<file path="src/rtl/or_bus_event_counter_if.sv">
// Snapshot handshake between the event counter (slave) and a slower reader (master).
// The reader drives req/ack and receives a registered copy of the count.
interface or_bus_event_counter_if #(
  parameter int CounterBits = 8
);
  logic                   snap_req;
  logic                   snap_ack;
  logic                   snap_valid;
  logic [CounterBits-1:0] snap_data;

  modport master (output snap_req, output snap_ack, input snap_valid, input snap_data);
  modport slave  (input snap_req, input snap_ack, output snap_valid, output snap_data);
endinterface

</file>
<file path="src/rtl/or_bus_event_counter.sv">
// Counts tick-qualified rising edges on an OR-bus vector, with sticky overflow and a req/ack snapshot.
// Define OR_BUS_EVENT_COUNTER_SATURATE_EN to make the counter saturate at all-ones instead of wrapping.
module or_bus_event_counter #(
  parameter int NrOfBits    = 1,
  parameter int CounterBits = 8
) (
  input  logic                   clock,
  input  logic                   reset_n,
  input  logic                   tick,
  input  logic [NrOfBits-1:0]    data_in,
  input  logic                   clear,
  output logic                   event_out,
  output logic [CounterBits-1:0] count_out,
  output logic                   overflow,
  or_bus_event_counter_if.slave  snap
);

  typedef enum logic {
    SNAP_IDLE = 1'b0,
    SNAP_HOLD = 1'b1
  } snap_state_e;

  localparam logic [CounterBits-1:0] CountMax = '1;

  logic [NrOfBits-1:0] prev;
  logic                hit;
  snap_state_e         snap_state;
  snap_state_e         snap_state_next;

  // Several bits rising together still make a single event.
  assign hit = tick & (|(data_in & ~prev));

  // NOTE: sequential state uses non-blocking assignments so every register
  // samples the pre-edge values of its peers, independent of statement order.
  always_ff @(posedge clock) begin
    if (!reset_n) begin
      prev      <= '0;
      event_out <= 1'b0;
      count_out <= '0;
      overflow  <= 1'b0;
    end else begin
      if (tick) begin
        prev <= data_in;
      end
      event_out <= hit;
      if (clear) begin
        count_out <= '0;
        overflow  <= 1'b0;
      end else if (hit) begin
        if (count_out == CountMax) begin
`ifdef OR_BUS_EVENT_COUNTER_SATURATE_EN
          count_out <= CountMax;
`else
          count_out <= '0;
`endif
          overflow  <= 1'b1;
        end else begin
          count_out <= count_out + CounterBits'(1);
        end
      end
    end
  end

  always_ff @(posedge clock) begin
    if (!reset_n) begin
      snap_state <= SNAP_IDLE;
    end else begin
      snap_state <= snap_state_next;
    end
  end

  // NOTE: the default assignment up front keeps this block free of inferred latches.
  always_comb begin
    snap_state_next = snap_state;
    unique case (snap_state)
      SNAP_IDLE: if (snap.snap_req) snap_state_next = SNAP_HOLD;
      SNAP_HOLD: if (snap.snap_ack) snap_state_next = SNAP_IDLE;
      default:   snap_state_next = SNAP_IDLE;
    endcase
  end

  always_comb begin
    snap.snap_valid = (snap_state == SNAP_HOLD);
  end

  // Capture the pre-update count, so a same-cycle clear still yields the old value.
  always_ff @(posedge clock) begin
    if (!reset_n) begin
      snap.snap_data <= '0;
    end else if (snap_state == SNAP_IDLE && snap.snap_req) begin
      snap.snap_data <= count_out;
    end
  end

endmodule

</file>
<file path="src/flat_wrapper.sv">
// flat-port wrapper written by rule: the top's interface ports become plain ports
module or_bus_event_counter_flat 
#(
  parameter int NrOfBits    = 1,
  parameter int CounterBits = 8
)
  (clock, reset_n, tick, data_in, clear, event_out, count_out, overflow, snap_snap_req, snap_snap_ack, snap_snap_valid, snap_snap_data);
  or_bus_event_counter_if #(.CounterBits(CounterBits)) snap_i ();
  input  logic clock;
  input  logic reset_n;
  input  logic tick;
  input  logic [NrOfBits-1:0] data_in;
  input  logic clear;
  output logic event_out;
  output logic [CounterBits-1:0] count_out;
  output logic overflow;
  input wire logic [$bits(snap_i.snap_req)-1:0] snap_snap_req;
  input wire logic [$bits(snap_i.snap_ack)-1:0] snap_snap_ack;
  output wire logic [$bits(snap_i.snap_valid)-1:0] snap_snap_valid;
  output wire logic [$bits(snap_i.snap_data)-1:0] snap_snap_data;
  assign snap_i.snap_req = snap_snap_req;
  assign snap_i.snap_ack = snap_snap_ack;
  assign snap_snap_valid = snap_i.snap_valid;
  assign snap_snap_data = snap_i.snap_data;
  or_bus_event_counter #(.NrOfBits(NrOfBits), .CounterBits(CounterBits)) u_core (.clock(clock), .reset_n(reset_n), .tick(tick), .data_in(data_in), .clear(clear), .event_out(event_out), .count_out(count_out), .overflow(overflow), .snap(snap_i));
endmodule
</file>
<file path="config.mk">
export PLATFORM = asap7
export DESIGN_NAME = or_bus_event_counter_flat
export DESIGN_NICKNAME = d
export VERILOG_FILES = /design/src/rtl/or_bus_event_counter_if.sv /design/src/rtl/or_bus_event_counter.sv /design/src/flat_wrapper.sv
export SDC_FILE = /design/constraint.sdc
export NUM_CORES = 1
export LEC_CHECK = 0
export ABC_AREA = 0
export BUFFER_PORTS_ARGS = -buffer_cell BUFx4_ASAP7_75t_R
export CORE_MARGIN = 2
export CORE_UTILIZATION = 27
export CORNER = TC
export DETAILED_ROUTE_END_ITERATION = 6
export PLACE_DENSITY = 0.49
export SLEW_MARGIN = 20
export SYNTH_ARGS = -nofsm -noshare
export SYNTH_HDL_FRONTEND = slang
export SYNTH_SLANG_ARGS = --single-unit
export TNS_END_PERCENT = 30
</file>
<file path="constraint.sdc">
# times in ps, capacitances in fF
create_clock -name clock -period 280 [get_ports clock]
set_clock_uncertainty 15 [all_clocks]
set_input_delay 56 -clock clock [delete_from_list [all_inputs] [get_ports clock]]
set_output_delay 56 -clock clock [all_outputs]
set_load 1 [all_outputs]
</file>
Word-level counts from Yosys, hierarchy flattened:

Cells that the tools add are included.

* register bits after elaboration: 20
* bits in latches: 0
* RAM bits: 0
* bits in read-only memories: 0
* input bits: 7
* output and inout bits: 19
* memories: 0

* add/sub/neg operators: 1
* multiply operators: 0
* div/mod/pow operators: 0
* magnitude comparators: 0
* equal/unequal tests: 1
* shift operators: 0
* muxes and demuxes: 4
* bitwise operators: 5
* reduce and logical (&&, ||, !) cells: 3

Operators with widths (count)
* $add 8x1->8 const B: 1
* $eq 8x8->1 const B: 1
* $mux 8: 1
* $not 1->1: 3
* $and 1x1->1: 2
* $mux 1: 2
* $pmux 1 s2: 1
* $reduce_and 2->1: 1
* $reduce_or 2->1: 1
* $logic_and 1x1->1: 1

Logic depth before layout (Yosys ltp):

Gate-level depths: netlist of run 1.

* depth in word-level cells: 4
* depth in mapped cells: 4

Least setup slack after synthesis of run 1:

OpenSTA, ideal clock, no wires.

* kind: reg2reg
* start point: register u_core.count_out[2]
* end point: register u_core.count_out[6]
* setup time: 20.3 ps
* arrival: 187.3 ps
* data required time: 244.7 ps
* setup slack: 57.4 ps
* cell stages (with the launch flop): 5
* path buffers: 0
* period minus slack after synthesis: 222.6 ps
* cell sequence: DFFHQNx1 -> OR3x1 -> OR4x2 -> NAND2x1 -> AND3x2

* longest elaborated chain between the ends: 2

Ends and longest elaborated chain
* start, declared: RTL line or_bus_event_counter.sv:13 `output logic [CounterBits-1:0] count_out,`
* start signal, assigned: RTL line or_bus_event_counter.sv:58 `count_out <= count_out + CounterBits'(1);`
* $add 8x1->8 / $eq 8x8->1 (equally long branches): RTL line or_bus_event_counter.sv:58, or_bus_event_counter.sv:50
* $mux 8 *: RTL line or_bus_event_counter.sv:50 `if (count_out == CountMax) begin`

Mark *: on every way between the ends. The rest lies on a longest branch, timed or not.
A chain may end at the register's enable or synchronous reset.

Worst setup path after layout of run 1:

* start point: register u_core.count_out[2]
* end point: output count_out[2]

RTL lines
* end, declared: RTL line flat_wrapper.sv:15 `output logic [CounterBits-1:0] count_out;`

No word-level cell between the ends.

==> metrics.yaml, run 1 <==
yosys:
  synthCells: 96
  netlist_top_cells_area: "DFFHQNx1 47%, NAND2x1 11%, OA211x2 8.5%, INVx1 7.5%, AND3x1 3.6%"
  ys.flop_type: "DFFHQNx1"
  synth_cell_types: 23
  synth_top_area_cell: "DFFHQNx1"
  yosysMostFrequentCell: "INVx1"
  ys_ff_latch: 20
  synth_warnings: 1
  synth_area_sq_um: 12.3
  synth_top_area_share_pct: 47.3
  async_reset_ff_share_pct: 0
  synth_common_cells: "21 x INVx1, 20 x DFFHQNx1, 15 x NAND2x1"
  synth-seq-area-share_pct: 47.3
  syn_area_per_cell_sq_um: 0.128
  synth_nets: 103
clock_tree:
  cts_tree: "built"
  cts_sinks: 20
  htree_levels: 1
  cts_inserted_buffers: 3
  cts_resized: 0
  postCtsHoldBufs: 0
  clkLatencyLatePin_ps: 45
  cts_setup_buffers: 0
  clock_path_buffers: 2
  clk_pin_slew_ps: 32
  cts_root_buf: "BUFx2"
route:
  drt-pass1-iter-count: 2
  vias_per_cell: 4.80
  vias: 816
  wl_per_cell_um: 1.38
  drc_errors: 0
  drt_iter0_drc: 8
  routed_wl_um: 235
  ant_nets: 0
die:
  start_util_pct: 28.4
  fp.dieH_um: 10.8
  die_area_sq_um: 116
  die_w_um: 10.8
  core_sq_um: 43.4
  rows: 24
  io_pins: 26
place:
  place_congestion: 0.487
  place_hpwl_um: 193
  io_buffers: 25
  dp_cells: 167
final_layout:
  n_fill_cell: 228
  fin_nets: 131
  final_util_pct: 37.7
  antenna_cells: 0
  area_delta_synth_final_pct: 32.7
  final-instance-count-excl-fill: 170
  drive_gt1_share_pct: 38.5
critical_path:
  worst_setup_path_start_kind: "flop"
  crit_path_max_fanout: 5
  crit_type: "reg -> out"
  cp.arrival_ps: 164
  cp-end-kind: "primary output"
  cp.required_ps: 209
run:
  maxCapViolations: 0
global_routing:
  gr-total-overflow: 0
  grt_pass1_vias: 796
  grt_max_degree: 18
  grt_first_pass_wirelength_um: 376
  track_usage_pct: 2.60
sta:
  setup_tns_ps: 0
  rsz0062_at_grt: "false"
  hold_violations: 0
  period_minus_slack_ps: 235
  finalMaxSlewViolations: 0
  worst_pin_slew_ps: 77.7
  finalSetupViolations: 0
  fmax_mhz: 4250
  fin_crit_sh_pct: 83.9
  slew-limit-headroom_pct: 75.7
power_and_ir_drop:
  p_per_area_nw_per_um2: 9000
  vdd_drop_max_uv: 1650
  p_leak_nw: 15.1
status:
  status: "complete, no violations"
hold_path:
  min_path_type: "in -> reg"
## metal layers
layer	track usage, %	up-vias	routed length [um]
M1	-	358	-
M7	0	-	0
M5	1.61	0	14
M6	0	0	0
M3	4.64	38	98
M4	0.890	17	15
M2	5.62	403	106
## worst max-delay path: stages, from the launching register on
cell and delay [ps]:
DFFHQNx1 72, INVx1 17, BUFx4 29
## registers in the layout (all words and copies together), names as in the netlist
name	flops
u_core.prev	1
u_core.count_out	8
u_core.overflow	1
u_core.snap.snap_data	8
u_core.snap.snap_valid	1
u_core.event_out	1
## metrics by stage
stage / power (mW) / cell area [sq um] / hold WS (ps) / setup slack, ps
floorplan: 0.106 / 12.3 / 43.1 / 57.4
global placement: 0.115 / 16.1 / 50.4 / 46.4
detailed placement: 0.115 / 16.1 / 50.4 / 43.1
CTS: 0.149 / 16.3 / 16.7 / 43.2
global route: 0.152 / 16.3 / 13.8 / 34.9
finish: 0.147 / 16.3 / 17.7 / 45.0
## where the power goes
group	switching, mW	internal, mW
clock	0.0245	0.0112
sequential	0.00265	0.0878
combinational	0.00904	0.0119
## final timing paths
check / endpoint / slack, ps / cells after the start / from
max: count_out[2] / 45 / 2 / u_core.count_out[2]
min: u_core.event_out / 18 / 2 / tick
max reg2reg: u_core.count_out[7] / 49 / 4 / u_core.prev
min reg2reg: u_core.overflow / 50 / 2 / u_core.overflow
## cell families after synthesis
family | synth area share [%]
and+or+nand+nor | 30.3
AOI/OAI and AO/OA | 11.0
DFF | 47.3
buffers and inverters | 8.64
xor gates and xnor gates | 2.72
## area by class of cell
| class | instances | area [sq um] | area share, % |
|---|---|---|---|
| timing repair buffer | 25 | 2.55 | 15.6 |
| inverter | 21 | 0.919 | 5.62 |
| clock buffer | 3 | 0.219 | 1.34 |
| multi-input combinational | 53 | 5.42 | 33.2 |
| sequential | 20 | 5.83 | 35.7 |
| tap | 48 | 1.40 | 8.56 |
## placed cells by master (no fill, tap or decap), types with 2 or more instances in the layout
cell       n
OR2x2      3
OR5x1      2
NAND2x1   15
AND3x1     5
OR3x1      3
NOR2x1     3
BUFx4     25
BUFx2      3
OA211x2    9
INVx1     21
DFFHQNx1  20
No activity file was read; power rests on OpenSTA's default activity.
==> inputs of run 2 (changes only) <==
--- a/config.mk
+++ b/config.mk
@@ -11,7 +11,7 @@
 export CORE_UTILIZATION = 27
 export CORNER = TC
 export DETAILED_ROUTE_END_ITERATION = 6
-export PLACE_DENSITY = 0.49
+export PLACE_DENSITY = 0.51
 export SLEW_MARGIN = 20
 export SYNTH_ARGS = -nofsm -noshare
 export SYNTH_HDL_FRONTEND = slang
==> constraint.sdc (replaced) <==
# times in ps, capacitances in fF
create_clock -name clock -period 206 [get_ports clock]
set_clock_uncertainty 15 [all_clocks]
set_input_delay 41.2 -clock clock [delete_from_list [all_inputs] [get_ports clock]]
set_output_delay 41.2 -clock clock [all_outputs]
set_load 1 [all_outputs]
==> metrics.yaml, run 2 (synthesis results as in run 1) <==
global_routing:
  grt_pass1_vias: 902  # +13%
  track_usage_pct: 2.88  # +0.29 points
  grt_max_degree: 18  # unchanged
  gr-total-overflow: 0  # unchanged
  grt_first_pass_wirelength_um: 416  # +11%
sta:
  layout_setup_ws_ps: -15.2  # -60.2 ps
  finalMaxSlewViolations: 0  # unchanged
  setup_tns_ps: -71.9  # -71.9 ps
  period_minus_slack_ps: 221
  worst_pin_slew_ps: 75.7  # -1.96 ps
  worst_hold_slack_ps: 7.55  # -10.2 ps
  finalSetupViolations: 11  # +11
  fin_crit_sh_pct: 107
  rsz0062_at_grt: "true"
  slew-limit-headroom_pct: 76.3  # +0.61 points
  hold_violations: 0  # unchanged
  fmax_mhz: 4520
clock_tree:
  cts_root_buf: "BUFx2"
  clock_path_buffers: 2  # unchanged
  cts_inserted_buffers: 3  # unchanged
  cts_sinks: 20  # unchanged
  clkLatencyLatePin_ps: 46  # about the same
  cts_tree: "built"
  clk_pin_slew_ps: 34  # +2 ps
  htree_levels: 1  # unchanged
route:
  wl_per_cell_um: 1.39  # +0.89%
  ant_nets: 0  # unchanged
  drc_errors: 0  # unchanged
  drt_iter0_drc: 4  # -4
  vias: 888  # +8.8%
  routed_wl_um: 258  # +9.8%
  drt-pass1-iter-count: 2  # unchanged
  vias_per_cell: 4.80  # unchanged
critical_path:
  worst_setup_path_start_kind: "flop"
  cp-end-kind: "flop"
  crit_path_max_fanout: 4  # -1
  path_cells: "OR3x1 > OR4x2 > NAND2x1 > AND3x2"
  crit_start: "u_core.count_out[3]"
  reg2reg_from: "u_core.count_out[3]"
  cp.arrival_ps: 241  # +77 ps
  critical_path_buf_inv_count: 0  # -2
  crit_family: "simple AND/OR/NAND/NOR gates"
  cp.required_ps: 226  # +17 ps
  r2r_setup_slack_ps: -15  # -64 ps
  slowest_stage: "DFFHQNx1"
  max_stage_delay_ps: 67  # -6 ps
  crit_type: "reg -> reg"
run:
  maxCapViolations: 0  # unchanged
die:
  start_util_pct: 28.4  # unchanged
  fp.dieH_um: 10.8  # unchanged
  die_area_sq_um: 116  # unchanged
  core_sq_um: 43.4  # unchanged
  die_w_um: 10.8  # unchanged
  io_pins: 26  # unchanged
  rows: 24  # unchanged
final_layout:
  final_common_cell: "DFFHQNx1"
  final-instance-count-excl-fill: 185  # +8.8%
  drive_gt1_share_pct: 48.9  # +10 points
  antenna_cells: 0  # unchanged
  reg_top3: "u_core.count_out x8, u_core.snap.snap_data x8"
  fin_nets: 146  # +11%
  area_delta_synth_final_pct: 47.1
  layout_common_cells: "20 x DFFHQNx1, 16 x INVx1, 15 x NAND2x1, 13 x BUFx3, 11 x BUFx4f"
status:
  status: "complete, but fails checks"
  violations: "negative setup slack"
place:
  io_buffers: 25  # unchanged
  place_congestion: 0.499  # +2.5%
  place_hpwl_um: 210  # +9.2%
  dp_cells: 176  # +5.4%
power_and_ir_drop:
  clock_power_share_pct: 23.9  # -0.4 points
  netSwitchingFraction_pct: 24.9  # +0.34 points
  p_leak_nw: 19.1  # +26%
  power.internal_uw: 154  # +39%
  combPwrFrac_pct: 16.3  # +2.1 points
  p_per_area_nw_per_um2: 11300  # +26%
  p_sw_uw: 51.1  # +41%
  seqPwrFrac_pct: 59.8  # -1.7 points
  vdd_drop_max_uv: 1860  # +13%
hold_path:
  hp-start: "snap_snap_ack"
  min_path_type: "in -> reg"
[run 2: cell count changes in the layout (fill, tap and decap cells not counted), sizes merged]
cell	previous run	this run
BUF	28	43
[run 2: worst paths after layout]
check / endpoint / cells past startpoint
min reg2reg: u_core.overflow / 2
max reg2reg: u_core.count_out[6] / 4
min: u_core.snap.snap_valid / 3
max: u_core.count_out[6] / 4
[run 2: tightest hold or removal path: stages]
cell	delay, ps
BUFx4	19
OA21x2	19
NOR2x1	8
[run 2: through the flow]
step	instance area [sq um]	util [%]	worst slack [ps]	power, mW
final	18.1	41.8	-15.2	0.205
after global routing	18.1	41.8	-22.8	0.213
after CTS	17.7	40.8	-18.2	0.207
after detailed placement	16.9	39.0	-17.6	0.159
after global placement	16.9	39.0	-12.8	0.159
after floorplan	12.3	-	-16.1	0.145
[run 2: layout make-up]
type                            instances  area (sq um)
Tap cell                               48          1.40
Multi-Input combinational cell         53          5.42
Inverter                               21          1.04
Clock buffer                            3         0.219
Timing Repair Buffer                   40          4.21
Sequential cell                        20          5.83
Fill cell                             259          25.3
[run 2: timing repair]
item                                    CTS  global route
hold buffers                              2             0
resized for setup                        19            10
endpoints found under the setup margin   14            22
endpoints found under the hold margin     1             0
setup buffers                             1             3
pin swaps                                 4             1
[run 2: power by group through the flow]
| stage | Clock, mW | Combinational [mW] | Sequential [mW] |
|---|---|---|---|
| 6_report | 0.0489 | 0.0335 | 0.123 |
| 5_1_grt | 0.0548 | 0.0356 | 0.123 |
| 4_1_cts | 0.0512 | 0.0328 | 0.123 |
| 3_5_place_dp | 0 | 0.0316 | 0.128 |
| 3_3_place_gp | 0 | 0.0315 | 0.128 |
| 2_1_floorplan | 0 | 0.0170 | 0.128 |
[run 2: metal layers]
layer  global-route usage (%)  vias to the layer above  wire [um]  part of all wire, %
M4                      0.676                       14         16                  6.2
M1                          -                      389          -                    -
M5                       1.76                        0         12                  4.7
M2                       6.25                      444        109                   42
M3                       5.40                       41        119                   46
M6                          0                        0          0                    0
M7                          0                        -          0                    0
==> inputs of run 3 (changes only) <==
--- a/config.mk
+++ b/config.mk
@@ -11,7 +11,7 @@
 export CORE_UTILIZATION = 27
 export CORNER = TC
 export DETAILED_ROUTE_END_ITERATION = 6
-export PLACE_DENSITY = 0.51
+export PLACE_DENSITY = 0.49
 export SLEW_MARGIN = 20
 export SYNTH_ARGS = -nofsm -noshare
 export SYNTH_HDL_FRONTEND = slang
==> constraint.sdc (replaced) <==
# times in ps, capacitances in fF
create_clock -name clock -period 260 [get_ports clock]
set_clock_uncertainty 15 [all_clocks]
set_input_delay 52 -clock clock [delete_from_list [all_inputs] [get_ports clock]]
set_output_delay 52 -clock clock [all_outputs]
set_load 1 [all_outputs]
==> metrics.yaml, run 3 (synthesis results as in run 1) <==
status:
  status: "complete, no violations"
final_layout:
  final_util_pct: 38.1  # -3.7 points
  antenna_cells: 0  # unchanged
  area_delta_synth_final_pct: 34.1
  drive_gt1_share_pct: 39.5  # -9.4 points
  fin_nets: 133  # -8.9%
  reg_top3: "u_core.count_out x8, u_core.snap.snap_data x8"
  layout_common_cells: "25 x BUFx4, 21 x INVx1, 20 x DFFHQNx1, 15 x NAND2x1, 9 x OA211x2"
  final_common_cell: "BUFx4"
place:
  place_congestion: 0.487  # -2.3%
  io_buffers: 25  # unchanged
  place_hpwl_um: 193  # -8.4%
hold_path:
  min_path_type: "in -> reg"
global_routing:
  grt_pass1_vias: 798  # -12%
  grt_first_pass_wirelength_um: 376  # -9.6%
  grt_max_degree: 18  # unchanged
  gr-total-overflow: 0  # unchanged
  track_usage_pct: 2.62  # -0.26 points
clock_tree:
  clock_path_buffers: 2  # unchanged
  cts_setup_buffers: 0  # -1
  cts_resized: 0  # -19
  cts_root_buf: "BUFx2"
  htree_levels: 1  # unchanged
  cts_inserted_buffers: 3  # unchanged
  clkLatencyLatePin_ps: 46  # about the same
  cts_tree: "built"
  postCtsHoldBufs: 0  # -2
  clk_pin_slew_ps: 32  # about the same
  cts_sinks: 20  # unchanged
die:
  io_pins: 26  # unchanged
  fp.dieH_um: 10.8  # unchanged
  core_sq_um: 43.4  # unchanged
  die_area_sq_um: 116  # unchanged
  rows: 24  # unchanged
  start_util_pct: 28.4  # unchanged
  die_w_um: 10.8  # unchanged
route:
  vias_per_cell: 4.90  # +2.0%
  wl_m4_um: 14  # -13%
  wl_per_cell_um: 1.37  # -1.6%
  wl_m2_um: 106  # -2.8%
  drt-pass1-iter-count: 2  # unchanged
  drc_errors: 0  # unchanged
  vias: 842  # -5.2%
  routed_wl_um: 236  # -8.5%
  drt_iter0_drc: 18  # +14
  ant_nets: 0  # unchanged
  m3_length_um: 98  # -18%
critical_path:
  worst_setup_path_start_kind: "flop"
  cp.arrival_ps: 169  # -72 ps
  cp.required_ps: 193  # -33 ps
  crit_type: "reg -> out"
  cp-end-kind: "primary output"
  crit_path_max_fanout: 3  # -1
power_and_ir_drop:
  p_leak_nw: 15.5  # -19%
  vdd_drop_max_uv: 1710  # -8.0%
  p_per_area_nw_per_um2: 9610  # -15%
  power.total_uw: 159  # -23%
sta:
  setup_tns_ps: 0  # +71.9 ps
  finalMaxSlewViolations: 0  # unchanged
  worst_hold_slack_ps: 12.8  # +5.25 ps
  worst_pin_slew_ps: 76.4  # +0.696 ps
  finalSetupViolations: 0  # -11
  hold_violations: 0  # unchanged
  fin_crit_sh_pct: 90.9
  period_minus_slack_ps: 236
  slew-limit-headroom_pct: 76.1  # -0.22 points
  fmax_mhz: 4230
  rsz0062_at_grt: "false"
run:
  maxCapViolations: 0  # unchanged
## run 3: cell count changes in the layout (fill, tap and decap cells not counted), sizes merged
| cell | change |
|---|---|
| BUF | -13 |
## run 3: worst paths after layout
| path | startpoint | end | slack, ps | cells past startpoint |
|---|---|---|---|---|
| setup / recovery | u_core.count_out[2] | count_out[2] | 24 | 3 |
| hold / removal | tick | u_core.event_out | 13 | 2 |
| hold reg to reg | u_core.overflow | u_core.overflow | 50 | 2 |
| setup reg to reg | u_core.prev | u_core.count_out[7] | 31 | 4 |
## run 3: report_power, final
| group | switching (mW) | internal (mW) | leakage, nW | total [mW] |
|---|---|---|---|---|
| Sequential | 0.00284 | 0.0946 | 4.45 | 0.0974 |
| Clock | 0.0267 | 0.0121 | 0.205 | 0.0388 |
| Combinational | 0.00979 | 0.0128 | 10.8 | 0.0226 |
## run 3: metrics by stage
step           setup slack (ps)  cells  area [sq um]
4_1_cts                    21.0    172          16.5
5_1_grt                    14.4    172          16.5
2_1_floorplan              37.4     96          12.3
3_5_place_dp               27.9    169          16.3
3_3_place_gp               30.1    169          16.3
6_report                   23.6    172          16.5
## run 3: cell type report
type | instances | area (sq um)
Sequential cell | 20 | 5.83
Multi-Input combinational cell | 53 | 5.42
Inverter | 21 | 0.919
Timing Repair Buffer | 27 | 2.73
Tap cell | 48 | 1.40
Clock buffer | 3 | 0.219
Fill cell | 220 | 26.9
## run 3: worst max-delay path: stages, from the launching register on
cell,delay [ps]
DFFHQNx1,62
BUFx3,26
INVx1,11
BUFx4,25
## run 3: routing by layer
metal	share of wire, %	track usage, %
M2	45	5.65
M3	42	4.51
M4	5.9	0.890
M5	6.8	1.90
M6	0	0
M7	0	0
